==> src/rtl/instr_fetch.sv <==
// instr_fetch: PC holder and instruction fetch stage for the single-cycle MIPS core.
// Fetches one word per instruction over a ready handshake, holds it until the core
// reports ex_done, then loads the next PC (sequential, j/jal, jr or taken branch).
// Optional feature macro: IFETCH_ALIGN_CHECK_EN -- a misaligned next PC (only reachable
// through jr) parks the stage in a terminal FAULT state instead of being truncated.
module instr_fetch #(
  parameter logic [31:0] RESET_PC = 32'h0000_0000
) (
  input  logic        clk,
  input  logic        rst_n,
  output logic        imem_req,
  output logic [31:0] imem_addr,
  input  logic        imem_ready,
  input  logic [31:0] imem_rdata,
  output logic [31:0] instr,
  output logic        instr_valid,
  output logic [31:0] pc,
  output logic [31:0] pc_plus4,
  input  logic        ex_done,
  input  logic [1:0]  jump,
  input  logic        branch,
  input  logic        branch_taken,
  input  logic [31:0] branch_imm,
  input  logic [31:0] jr_addr,
  output logic        fetch_fault
);

  typedef enum logic [1:0] {FETCH, HOLD, FAULT} state_t;

  state_t      state;
  logic [31:0] next_pc;

  assign pc_plus4    = pc + 32'd4;
  assign imem_addr   = pc;
  // Gated with rst_n so the request drops the moment reset asserts.
  assign imem_req    = rst_n && (state == FETCH);
  assign instr_valid = (state == HOLD);

`ifdef IFETCH_ALIGN_CHECK_EN
  assign fetch_fault = (state == FAULT);
`else
  assign fetch_fault = 1'b0;
`endif

  // Next PC selection: jumps override branches; jump==2'b11 behaves as sequential.
  always_comb begin
    next_pc = pc_plus4;
    case (jump)
      2'b01:   next_pc = {pc_plus4[31:28], instr[25:0], 2'b00};
      2'b10:   next_pc = jr_addr;
      default: if (branch && branch_taken) next_pc = pc_plus4 + (branch_imm << 2);
    endcase
  end

  // Fetch/hold sequencer; pc and instr only move on the handshake edges.
  always_ff @(posedge clk or negedge rst_n) begin
    if (!rst_n) begin
      state <= FETCH;
      pc    <= RESET_PC;
      instr <= 32'h0;
    end else begin
      case (state)
        FETCH: if (imem_ready) begin
          instr <= imem_rdata;
          state <= HOLD;
        end
        HOLD: if (ex_done) begin
`ifdef IFETCH_ALIGN_CHECK_EN
          pc    <= next_pc;
          state <= (next_pc[1:0] != 2'b00) ? FAULT : FETCH;
`else
          pc    <= next_pc & ~32'h3;
          state <= FETCH;
`endif
        end
        FAULT:   state <= FAULT;
        default: state <= FETCH;
      endcase
    end
  end

endmodule

==> config.mk <==
export PLATFORM = ihp-sg13g2
export DESIGN_NAME = instr_fetch
export DESIGN_NICKNAME = d
export VERILOG_FILES = /design/src/rtl/instr_fetch.sv
export SDC_FILE = /design/constraint.sdc
export NUM_CORES = 1
export LEC_CHECK = 0
export BUFFER_PORTS_ARGS = -buffer_cell sg13g2_buf_4
export CORE_ASPECT_RATIO = 0.7
export CORE_MARGIN = 20
export CORE_UTILIZATION = 30
export CTS_CLUSTER_DIAMETER = 50
export DETAILED_ROUTE_END_ITERATION = 10
export PLACE_DENSITY = 0.52
export SYNTH_ARGS = -nofsm -noshare
export SYNTH_HDL_FRONTEND = slang
export SYNTH_SLANG_ARGS = --single-unit
==> constraint.sdc <==
create_clock -name clk -period 3.31 [get_ports clk]
set_clock_uncertainty 0.1 [all_clocks]
set_input_delay 0.662 -clock clk [delete_from_list [all_inputs] [get_ports clk]]
set_output_delay 0.662 -clock clk [all_outputs]
set_load 0.005 [all_outputs]
---- Word level (Yosys, flattened, before mapping) ----
Index checks and enable logic that the tools add are counted.
word-level totals
  input port bits ......................... 104
  register bits ........................... 64
  output and inout port bits .............. 131
  logic and storage cells ................. 22
cells by class
  equal/unequal tests ..................... 6
  mux-type cells .......................... 5
  $add $sub $neg .......................... 2
  reduce and logical (&&, ||, !) cells .... 6
operators with widths
  operator                                                         number
  32-bit one-hot mux with 2 select lines                           1
  32-bit by 3-bit adder with 32-bit output, second input constant  1
  32-bit adder                                                     1
  32-bit two-way mux                                               1
  2-bit one-hot mux with 3 select lines                            1
  2-bit AND reduction                                              3
  2-bit by 1-bit == test with 1-bit output, second input constant  2
  2-bit == test, second input constant                             2
  2-bit two-way mux                                                2
  1-bit logical AND                                                2
  2-bit logical NOT                                                1
  2-bit by 1-bit != test with 1-bit output, second input constant  1
  2-bit != test, second input constant                             1

---- Longest topological paths before layout ----
Gate-level depths: netlist of the first run.
  word-level depth ........................ 4
  gate-level depth with buffers ........... 21
  gate-level depth less buffers ........... 15

---- Worst setup path before layout of the first run ----
No wires, ideal clock.
  path type ............................... input-to-reg
  start point ............................. input branch_imm[8]
  end point ............................... register pc[28], in the netlist imem_addr[28]
  data required time ...................... 3.080 ns
  stages .................................. 18
  buffers on the path ..................... 4
  setup slack ............................. 0.295 ns
  arrival ................................. 2.784 ns
  setup time .............................. 0.130 ns
  cells stage by stage .................... buf_1 a21oi_1 or2_1 or4_1 a21o_1 a221oi_1 a221oi_1 buf_2 or3_1 buf_2 nand2_1 a221oi_1 buf_8 o21ai_1 nand3b_1 o21ai_1 mux2_1 nor3_1
between the ends
  cells in the longest elaborated chain, start to end .. 3
RTL lines
  item                                    RTL line  source
  from (decl)                             23        input logic [31:0] branch_imm,
  32-bit adder                            51        default: if (branch && branch_taken) next_pc = pc_plus4 + (branch_imm << 2);
  32-bit two-way mux                      51
  32-bit one-hot mux with 2 select lines  48        case (jump)
  to (signal assigned)                    72        pc <= next_pc & ~32'h3;
  to (decl)                               17        output logic [31:0] pc,
No other way between the ends.
A chain may end at the register's enable or synchronous reset.

---- Final worst setup path of the first run ----
  start point ............................. register pc[7], in the netlist imem_addr[7]
  end point ............................... output pc_plus4[30]
between the ends
  cells in the longest elaborated chain, start to end .. 1
RTL lines
  item                                      RTL line  source
  32-bit by 3-bit adder with 32-bit output  33        assign pc_plus4 = pc + 32'd4;
  to (decl)                                 18        output logic [31:0] pc_plus4,
No other way between the ends.

==> results of run 1 <==
[path summary, 6_finish.rpt]
check | from | to | slack, ns | depth (start not counted)
setup / recovery | imem_addr[7] | pc_plus4[30] | 0.21 | 10
hold / removal | state[0] | state[1] | 0.16 | 1
max in group asynchronous | rst_n | instr[19] | 1.81 | 4
hold reg to reg | state[0] | state[1] | 0.16 | 1
setup reg to reg | imem_addr[7] | imem_addr[29] | 0.21 | 19
min in group asynchronous | rst_n | instr[29] | 0.46 | 1
[kinds of logic (layout without fill, tap and decap cells)]
family / after synthesis / after routing / share of synthesized area
AO/OA/AOI/OAI: 279 / 279 / 0.213
XOR/XNOR: 73 / 73 / 0.0813
buffers and inverters: 200 / 428 / 0.129
flip-flops: 64 / 64 / 0.240
multiplexers: 53 / 53 / 0.0738
other: 1 / 7 / 0.000557
AND/OR/NAND/NOR: 381 / 381 / 0.262
[power breakdown]
group	total, mW	internal [mW]	switching (mW)
clock network	1.03	0.723	0.307
logic	2.46	1.22	1.24
registers	1.51	1.33	0.178
total	5.00	3.28	1.73
[repair_timing]
action,4_1_cts,5_1_grt
pin swaps,1,7
endpoints found under the setup margin,1,14
setup buffers,1,7
resized for setup,0,3
hold buffers,0,0
[layout make-up]
type	count	area (um2)	area share
Multi-Input combinational cell	786	8220	0.492
Clock buffer	17	749	0.0449
Tie cell	7	50.8	0.00304
Timing Repair Buffer	347	4190	0.251
Sequential cell	64	3140	0.188
Inverter	64	354	0.0212
[worst max-delay path: cells and delay by family, from the launching register on]
family,cells,cell delay (ns)
simple gates,6,1.17
buf+inv,3,0.44
flops,1,0.23
xor+xnor,1,0.20
[cells in the final DEF (no fill, tap or decap), types with 2 or more instances in the layout]
master / count
buf_1: 113
nor4_1: 12
o21ai_1: 127
buf_8: 3
nand2b_1: 12
tielo: 7
and3_1: 9
inv_1: 63
a21o_1: 15
mux2_1: 53
nand3b_1: 9
dfrbpq_1: 63
a22oi_1: 27
and2_1: 24
nand4_1: 22
a221oi_1: 26
buf_2: 8
xor2_1: 11
a21oi_1: 83
and4_1: 8
buf_4: 224
nand2_1: 99
or2_1: 12
nor4_2: 5
buf_16: 16
xnor2_1: 62
nand3_1: 30
or4_1: 2
nor2b_1: 13
nor2_1: 84
or3_1: 9
nor3_1: 28
[routing by layer]
layer | vias to the layer above | routed length (um) | GRT usage | share of wire
Metal5 | - | 3 | 0 | 0.000073
Metal4 | 2 | 396 | 0 | 0.0097
Metal3 | 96 | 22000 | 0.169 | 0.54
Metal2 | 3645 | 18500 | 0.174 | 0.45
Metal1 | 4104 | - | - | -
[stage by stage]
stage / utilization / instance area, um2 / total power [mW] / setup slack, ns / std cells
floorplan: - / 13100 / 2.96 / 0.295 / 1057
global placement: 0.375 / 15900 / 3.96 / 0.0630 / 1260
detailed placement: 0.375 / 15900 / 3.97 / 0.0198 / 1260
CTS: 0.393 / 16600 / 5.02 / 0.00776 / 1278
global route: 0.395 / 16700 / 5.33 / -0.0114 / 1285
finish: 0.395 / 16700 / 5.00 / 0.208 / 1285
[state kept, by name, summed over array words and instances, names as in the netlist]
name       count
state          2
imem_addr     30
instr         32
==> qor.csv, run 1 <==
stage,metric,value,unit
timing,fin_worst_hold_slack,0.161,ns
critical_path,critPathCaptureType,output port,
critical_path,cp.required,2.55,ns
global_routing,grt_pass1_vias,8313,
floorplan,core_area,0.0423,mm2
critical_path,critPathSlowestCell,and4_1,
critical_path,worstPathArrival,2.34,ns
clock_network,cts_buffers,17,
timing,tns,0,ns
clock_network,cts-root-buf,buf_8,
critical_path,worstSetupPathType,flop to output port,
synthesis,synth_area,0.0130,mm2
detailed_routing,num_vias,7847,
pwr,powerDensity,300,mW/mm2
synthesis,yosysMostFrequentCell,o21ai_1,
floorplan,rows,45,
timing,setup_viol,0,
timing,relSlewSlack,0.861,
finish,fillCellCount,2754,
pwr,ir_worst_vdd,9.75,mV
floorplan,ios,235,
clock_network,clk_pin_slew,0.03,ns
outcome,outcome,"finished, violations left",
synthesis,ys_warn_count,1,
critical_path,slowest_delay,0.27,ns
synthesis,yosys-top-cells-area,"dfrbpq_1 24%, o21ai_1 8.8%, mux2_1 7.4%, xnor2_1 6.9%, a21oi_1 5.8%",
finish,n_antenna_cell,0,
critical_path,cp-start-kind,flop,
timing,maxClockFrequency,0.322,GHz
critical_path,crit_chain,nand4_1 > buf_1 > nor4_2 > and4_1 > nand4_1 > buf_4 > nor4_2 > nand2_1 > xnor2_1 > buf_4,
critical_path,worstPathMaxFanout,5,
detailed_routing,viasPerCell,6.11,
detailed_routing,drtAntennaViolNets,0,
floorplan,nWellTaps,0,
synthesis,yosysSeqAreaShare,0.240,
synthesis,yosys-top-cells-count,"127 x o21ai_1, 99 x nand2_1, 94 x buf_1, 84 x nor2_1, 83 x a21oi_1",
worst_hold_path,hp-class,flop to flop,
global_routing,grt_usage,0.0861,
floorplan,dieArea,0.0620,mm2
synthesis,avgSynthCellArea,12.4,um2
detailed_routing,dr.first_iter.drc_count,382,
synthesis,syn-instance-count,1051,
placement,place.gp.congestion,0.604,
floorplan,dieWidth,289,um
timing,drv_slew,0,
floorplan,die_h,214,um
timing,fin_crit_sh,0.937,
flow_run,maxCapViolCount,0,
finish,area_delta_synth_final,28.1,%
synthesis,synth.distinct_cells,36,
global_routing,gr-total-overflow,0,
clock_network,cts.sinks,64,
synthesis,synth_top_flop_cell,dfrbpq_1,
placement,hpwl,34.3,mm
global_routing,antenna_found_initial,0,
synthesis,synth-seq-cells,64,
global_routing,grt_pass1_wl,60.0,mm
detailed_routing,finalWirelength,40.9,mm
detailed_routing,dr.pass1.iters,4,
clock_network,cts.htree.levels,4,
timing,hold_viol_final,0,
finish,nets,1391,
timing,post-route-min-period,3.10,ns
outcome,violations,fanout limit,
finish,drive_gt1_frac,0.204,
timing,tightest_slew,0.349,ns
synthesis,synth_top_cell_by_area,dfrbpq_1,
synthesis,netlist.area_leader.share,0.240,
detailed_routing,drc,0,
floorplan,start_util,0.308,
detailed_routing,avgRoutedWirePerCell,31.9,um
pwr,leakagePower,1700,nW
placement,port_buffers,223,
global_routing,grt_max_degree,17,
clock_network,cts_buffer_depth,2,
timing,drv_fanout,1,
clock_network,clk_latency,0.30,ns
clock_network,cts_tree,done,
No activity file was read; power rests on OpenSTA's default activity.
==> run 2, diff against run 1 <==
Settings changed: PLACE_DENSITY 0.52 to 0.54.
==> qor.csv, run 2 (synthesized netlist as in run 1, its figures left out) <==
stage,metric,value,unit,change
outcome,outcome,"finished, violations left",,
outcome,violations,fanout limit,,
critical_path,worstPathArrival,3.13,ns,+0.79 ns
finish,area_delta_synth_final,28.5,%,
worst_hold_path,hp-class,flop to flop,,
worst_hold_path,min_path_cells,1,,unchanged
timing,fin_crit_sh,0.924,,-0.0135
finish,largest_reg_flops,32,,unchanged
worst_hold_path,hold_start,state[0],,
floorplan,ios,235,,unchanged
detailed_routing,drtAntennaViolNets,0,,unchanged
detailed_routing,wl_metal2,18.6,mm,+0.22%
global_routing,grt_max_degree,17,,unchanged
timing,relSlewSlack,0.868,,+0.00672
floorplan,rows,45,,unchanged
timing,setup_viol,0,,unchanged
critical_path,r2r-start,imem_addr[5],,
critical_path,critPathCaptureType,flop,,
critical_path,worstSetupPathType,flop to flop,,
critical_path,ff2ff_setup_slack,0.25,ns,+0.04 ns
placement,port_buffers,223,,unchanged
clock_network,cts-root-buf,buf_8,,
timing,maxClockFrequency,0.327,GHz,+1.5%
finish,nets,1399,,+0.58%
critical_path,path_buf_inv,4,,+1
finish,mostFrequentLayoutCells,"225 x buf_4, 127 x o21ai_1, 120 x buf_1, 99 x nand2_1, 84 x nor2_1",,
finish,final_common_cell,buf_4,,
pwr,leakagePower,1700,nW,+0.12%
clock_network,cts.sinks,64,,unchanged
timing,hold_viol_final,0,,unchanged
detailed_routing,dr.first_iter.drc_count,370,,-3.1%
global_routing,grt_pass1_vias,8209,,-1.3%
clock_network,cts_tree,done,,
clock_network,cts_buffers,17,,unchanged
timing,drv_fanout,1,,unchanged
finish,top_register,instr,,
global_routing,gr-total-overflow,0,,unchanged
clock_network,cts_buffer_depth,2,,unchanged
critical_path,cp-start-kind,flop,,
floorplan,dieWidth,289,um,unchanged
critical_path,slowest_delay,0.29,ns,+0.02 ns
flow_run,maxCapViolCount,0,,unchanged
timing,layout_setup_ws,0.252,ns,+0.0447 ns
critical_path,rr_worst_depth,18,,-1
detailed_routing,dr.pass1.iters,5,,+1
floorplan,core_area,0.0423,mm2,unchanged
global_routing,grt_usage,0.0843,,-0.00181
critical_path,worstPathMaxFanout,8,,+3
detailed_routing,finalWirelength,40.5,mm,-1.1%
clock_network,cts.htree.levels,4,,unchanged
detailed_routing,drc,0,,unchanged
placement,hpwl,34.1,mm,-0.79%
detailed_routing,route.metal4.wl,527,um,+33%
global_routing,antenna_found_initial,0,,unchanged
clock_network,clk_latency,0.30,ns,about the same
timing,drv_slew,0,,unchanged
floorplan,nWellTaps,0,,unchanged
critical_path,timing.rr.end,imem_addr[29],,
pwr,ir_worst_vdd,7.22,mV,-26%
clock_network,holdBufCountCts,0,,unchanged
detailed_routing,avgRoutedWirePerCell,31.3,um,-1.7%
critical_path,cpMostUsedCell,a221oi_1,,
pwr,powerDensity,299,mW/mm2,-0.23%
critical_path,critPathSlowestCell,and4_1,,
detailed_routing,wl_metal3,21.4,mm,-2.8%
timing,post-route-min-period,3.06,ns,-0.0447 ns
critical_path,cp_top_family,simple AND/OR/NAND/NOR gates,,
worst_hold_path,whs_endpoint,state[1],,
critical_path,crit_chain,and4_1 > buf_1 > a21oi_1 > or4_1 > a21o_1 > a221oi_1 > a221oi_1 > buf_2 > or3_1 > nand2_1 > a221oi_1 > buf_8 > buf_1 > o21ai_1 > nand4_1 > o21ai_1 > mux2_1 > nand3b_1,,
detailed_routing,num_vias,7874,,+0.34%
placement,place.gp.congestion,0.605,,+0.13%
finish,n_antenna_cell,0,,unchanged
placement,pre_cts_ws,-0.0542,ns,-0.0740 ns
finish,fillCellCount,2738,,-0.58%
floorplan,die_h,214,um,unchanged
detailed_routing,viasPerCell,6.09,,-0.28%
timing,rsz0062_at_grt,no,,
clock_network,clk_pin_slew,0.03,ns,about the same
global_routing,grt_pass1_wl,59.4,mm,-1.1%
floorplan,dieArea,0.0620,mm2,unchanged
finish,drive_gt1_frac,0.203,,-0.000488
pwr,power,5.01,mW,about the same
critical_path,cp.required,3.39,ns,+0.84 ns
floorplan,start_util,0.308,,unchanged
timing,tightest_slew,0.332,ns,-0.0168 ns
timing,tns,0,ns,unchanged
-- run 2: power breakdown --
part	switching [mW]	internal (mW)
sequential	0.183	1.33
clock	0.313	0.723
combinational	1.23	1.22
-- run 2: per-layer routing --
metal | track usage | part of all wire
Metal2 | 0.174 | 0.46
Metal5 | 0 | 0.00059
Metal3 | 0.163 | 0.53
Metal4 | 0 | 0.013
-- run 2: worst max-delay path by stage --
| stage | from | endpoint | slack [ns] | cells past startpoint |
|---|---|---|---|---|
| 2_1_floorplan | branch_imm[8] | imem_addr[28] | 0.30 | 18 |
| 3_5_place_dp | branch_imm[1] | imem_addr[29] | -0.05 | 17 |
| 6_report | imem_addr[5] | imem_addr[29] | 0.25 | 18 |
| 4_1_cts | imem_addr[4] | pc_plus4[31] | 0.09 | 12 |
| 5_1_grt | imem_addr[5] | imem_addr[29] | 0.002 | 20 |
| 3_3_place_gp | branch_imm[1] | imem_addr[29] | 0.03 | 17 |
-- run 2: layout make-up --
type | instances | area (um2) | area share
Sequential cell | 64 | 3140 | 0.187
Clock buffer | 17 | 749 | 0.0447
Timing Repair Buffer | 355 | 4240 | 0.253
Multi-Input combinational cell | 786 | 8220 | 0.491
Inverter | 64 | 354 | 0.0211
Tie cell | 7 | 50.8 | 0.00303
-- run 2: worst register-to-register path: cells and delay by family, from the launching register on --
family / cells / stage delay, ns
AOI/OAI and AO/OA: 7 / 0.91
muxes: 1 / 0.12
and+or+nand+nor: 6 / 1.03
DFF: 1 / 0.25
buffers and inverters: 4 / 0.52
-- run 2: metrics by stage --
step           utilization  std cells  hold slack, ns  instance area (um2)
4_1_cts              0.394       1283           0.158                16700
5_1_grt              0.396       1293           0.178                16800
3_5_place_dp         0.375       1262           0.152                15900
3_3_place_gp         0.375       1262           0.150                15900
6_report             0.396       1293           0.155                16800
2_1_floorplan            -       1057           0.137                13100
-- run 2: what timing repair did --
item / 4_1_cts / 5_1_grt
setup endpoints to repair: 2 / 8
pin swaps: 2 / 7
hold endpoints to repair: 0 / 0
resized for setup: 0 / 5
setup buffers: 4 / 10
cloned: 0 / 0
==> run 3, diff against run 2 <==
--- a/config.mk
+++ b/config.mk
@@ -14,2 +14,3 @@
 export PLACE_DENSITY = 0.54
+export SLEW_MARGIN = 20
 export SYNTH_ARGS = -nofsm -noshare
==> constraint.sdc (replaced) <==
create_clock -name clk -period 3.31 [get_ports clk]
set_clock_uncertainty 0.1 [all_clocks]
set_input_delay 0.1655 -clock clk [delete_from_list [all_inputs] [get_ports clk]]
set_output_delay 0.1655 -clock clk [all_outputs]
set_load 0.005 [all_outputs]
==> qor.csv, run 3 (synthesized netlist as in run 1, its figures left out) <==
stage,metric,value,unit,change
outcome,outcome,"finished, violations left",,
outcome,violations,fanout limit,,
clock_network,cts_tree,done,,
critical_path,worstPathMaxFanout,8,,unchanged
critical_path,r2r-start,imem_addr[15],,
critical_path,crit_path_end,imem_addr[31],,
detailed_routing,num_vias,7924,,+0.64%
critical_path,cp.required,3.38,ns,about the same
timing,hold_viol_final,0,,unchanged
floorplan,ios,235,,unchanged
pwr,leakagePower,1680,nW,-1.1%
global_routing,grt_pass1_vias,8374,,+2.0%
critical_path,cp-start-kind,flop,,
finish,final_common_cell,buf_4,,
flow_run,maxCapViolCount,0,,unchanged
worst_hold_path,hold_start,jr_addr[4],,
critical_path,timing.rr.end,imem_addr[31],,
clock_network,cts.htree.levels,4,,unchanged
finish,area_delta_synth_final,31.6,%,
placement,place.gp.congestion,0.607,,+0.33%
floorplan,rows,45,,unchanged
timing,relSlewSlack,0.848,,-0.0201
global_routing,gr-total-overflow,0,,unchanged
pwr,swShare,0.346,,about the same
detailed_routing,wl_metal3,21.3,mm,-0.39%
placement,port_buffers,223,,unchanged
detailed_routing,highest_layer,Metal4,,
finish,top_register,instr,,
pwr,p_comb_frac,0.487,,-0.003
finish,fillCellCount,2730,,-0.29%
worst_hold_path,hp-class,input port to flop,,
floorplan,core_area,0.0423,mm2,unchanged
clock_network,cts_buffers,17,,unchanged
floorplan,die_h,214,um,unchanged
critical_path,worstSetupPathDepth,15,,-3
timing,drv_slew,0,,unchanged
detailed_routing,drtAntennaViolNets,0,,unchanged
pwr,internal-power,3.28,mW,about the same
timing,fin_worst_hold_slack,0.0385,ns,-0.116 ns
floorplan,start_util,0.308,,unchanged
timing,maxClockFrequency,0.329,GHz,+0.69%
global_routing,grt_max_degree,17,,unchanged
detailed_routing,dr.pass1.iters,4,,-1
clock_network,cts-root-buf,buf_8,,
critical_path,ff2ff_setup_slack,0.27,ns,+0.02 ns
floorplan,dieArea,0.0620,mm2,unchanged
finish,nets,1413,,+1.0%
finish,n_antenna_cell,0,,unchanged
timing,post-route-min-period,3.04,ns,-0.0211 ns
critical_path,worstPathArrival,3.11,ns,-0.02 ns
critical_path,path_buf_inv,1,,-3
detailed_routing,route.metal4.wl,420,um,-20%
critical_path,critPathSlowestCell,nand4_1,,
global_routing,grt_usage,0.0855,,+0.00123
timing,setup_viol,0,,unchanged
critical_path,slowest_delay,0.29,ns,about the same
timing,tightest_slew,0.382,ns,+0.0505 ns
critical_path,critPathCaptureType,flop,,
pwr,power,5.01,mW,about the same
clock_network,cts.sinks,64,,unchanged
global_routing,antenna_found_initial,0,,unchanged
global_routing,grt_pass1_wl,60.1,mm,+1.3%
detailed_routing,dr.first_iter.drc_count,310,,-16%
floorplan,dieWidth,289,um,unchanged
finish,drive_gt1_frac,0.197,,-0.00677
pwr,powerDensity,292,mW/mm2,-2.3%
timing,drv_fanout,1,,unchanged
clock_network,cts_buffer_depth,2,,unchanged
detailed_routing,finalWirelength,41.1,mm,+1.5%
pwr,ir_worst_vdd,5.94,mV,-18%
detailed_routing,avgRoutedWirePerCell,31.5,um,+0.46%
critical_path,worstSetupPathType,flop to flop,,
pwr,p_sw,1.73,mW,about the same
timing,fin_crit_sh,0.917,,-0.00638
detailed_routing,wl_metal2,19.4,mm,+4.5%
detailed_routing,viasPerCell,6.06,,-0.44%
critical_path,cpMostUsedCell,nand4_1,,
detailed_routing,drc,0,,unchanged
floorplan,nWellTaps,0,,unchanged
finish,mostFrequentLayoutCells,"224 x buf_4, 127 x o21ai_1, 105 x buf_1, 99 x nand2_1, 84 x nor2_1",,
pwr,clock_power_share,0.209,,+0.002
critical_path,crit_chain,nand4_1 > nor4_2 > buf_2 > and4_1 > nand4_1 > nor4_2 > nand2_1 > xnor2_1 > o21ai_1 > nand4_1 > o21ai_1 > nor2_1 > nor3_2 > nand3_1 > a22oi_1,,
placement,hpwl,34.2,mm,+0.56%
clock_network,clk_latency,0.31,ns,about the same
critical_path,cp_top_family,simple AND/OR/NAND/NOR gates,,
finish,largest_reg_flops,32,,unchanged
critical_path,rr_worst_depth,15,,-3
critical_path,critPathLaunch,imem_addr[15],,
clock_network,clk_pin_slew,0.03,ns,about the same
pwr,pwr-share-seq,0.304,,about the same
run 3: worst min-delay path: stages:
cell and delay, ns:
buf_4 0.06, inv_1 0.03, a22oi_1 0.06, o21ai_1 0.04, a21oi_1 0.06
run 3: per-stage QoR:
step | instances | utilization | worst slack (ns) | instance area (um2) | TNS [ns]
floorplan | 1057 | - | 0.488 | 13100 | 0
global placement | 1248 | 0.373 | 0.182 | 15800 | 0
detailed placement | 1248 | 0.373 | 0.141 | 15800 | 0
CTS | 1300 | 0.404 | 0.112 | 17100 | 0
global route | 1307 | 0.406 | -0.00123 | 17200 | -0.00123
finish | 1307 | 0.406 | 0.273 | 17200 | 0
run 3: how the worst min path moves through the flow:
stage	to	slack [ns]	depth (start not counted)
after global routing	imem_addr[4]	0.005	5
after CTS	imem_addr[4]	0.02	5
after global placement	state[1]	0.15	1
after detailed placement	state[1]	0.15	1
final	imem_addr[4]	0.04	5
after floorplan	state[1]	0.14	1
run 3: final cells by class:
type | count | area, um2 | share of cell area
clock buffer | 17 | 749 | 0.0437
inverter | 64 | 354 | 0.0206
multi-input combinational | 786 | 8220 | 0.479
sequential | 64 | 3140 | 0.183
tie | 7 | 50.8 | 0.00296
timing repair buffer | 369 | 4640 | 0.271
run 3: what timing repair did:
| action | 4_1_cts | 5_1_grt |
|---|---|---|
| resized for setup | 0 | 2 |
| endpoints found under the hold margin | 36 | 0 |
| endpoints found under the setup margin | 0 | 4 |
| hold buffers | 35 | 0 |
| setup buffers | 0 | 7 |
run 3: layer usage:
metal,track usage,vias to the layer above
Metal5,0,-
Metal4,0,0
Metal3,0.163,108
Metal2,0.180,3675
Metal1,-,4141
run 3: power groups by stage:
| stage | clock, mW | sequential (mW) | combinational, mW |
|---|---|---|---|
| 2_1_floorplan | 0 | 1.45 | 1.51 |
| 3_3_place_gp | 0 | 1.53 | 2.39 |
| 3_5_place_dp | 0 | 1.53 | 2.41 |
| 4_1_cts | 1.06 | 1.53 | 2.45 |
| 5_1_grt | 1.10 | 1.56 | 2.68 |
| 6_report | 1.05 | 1.52 | 2.44 |
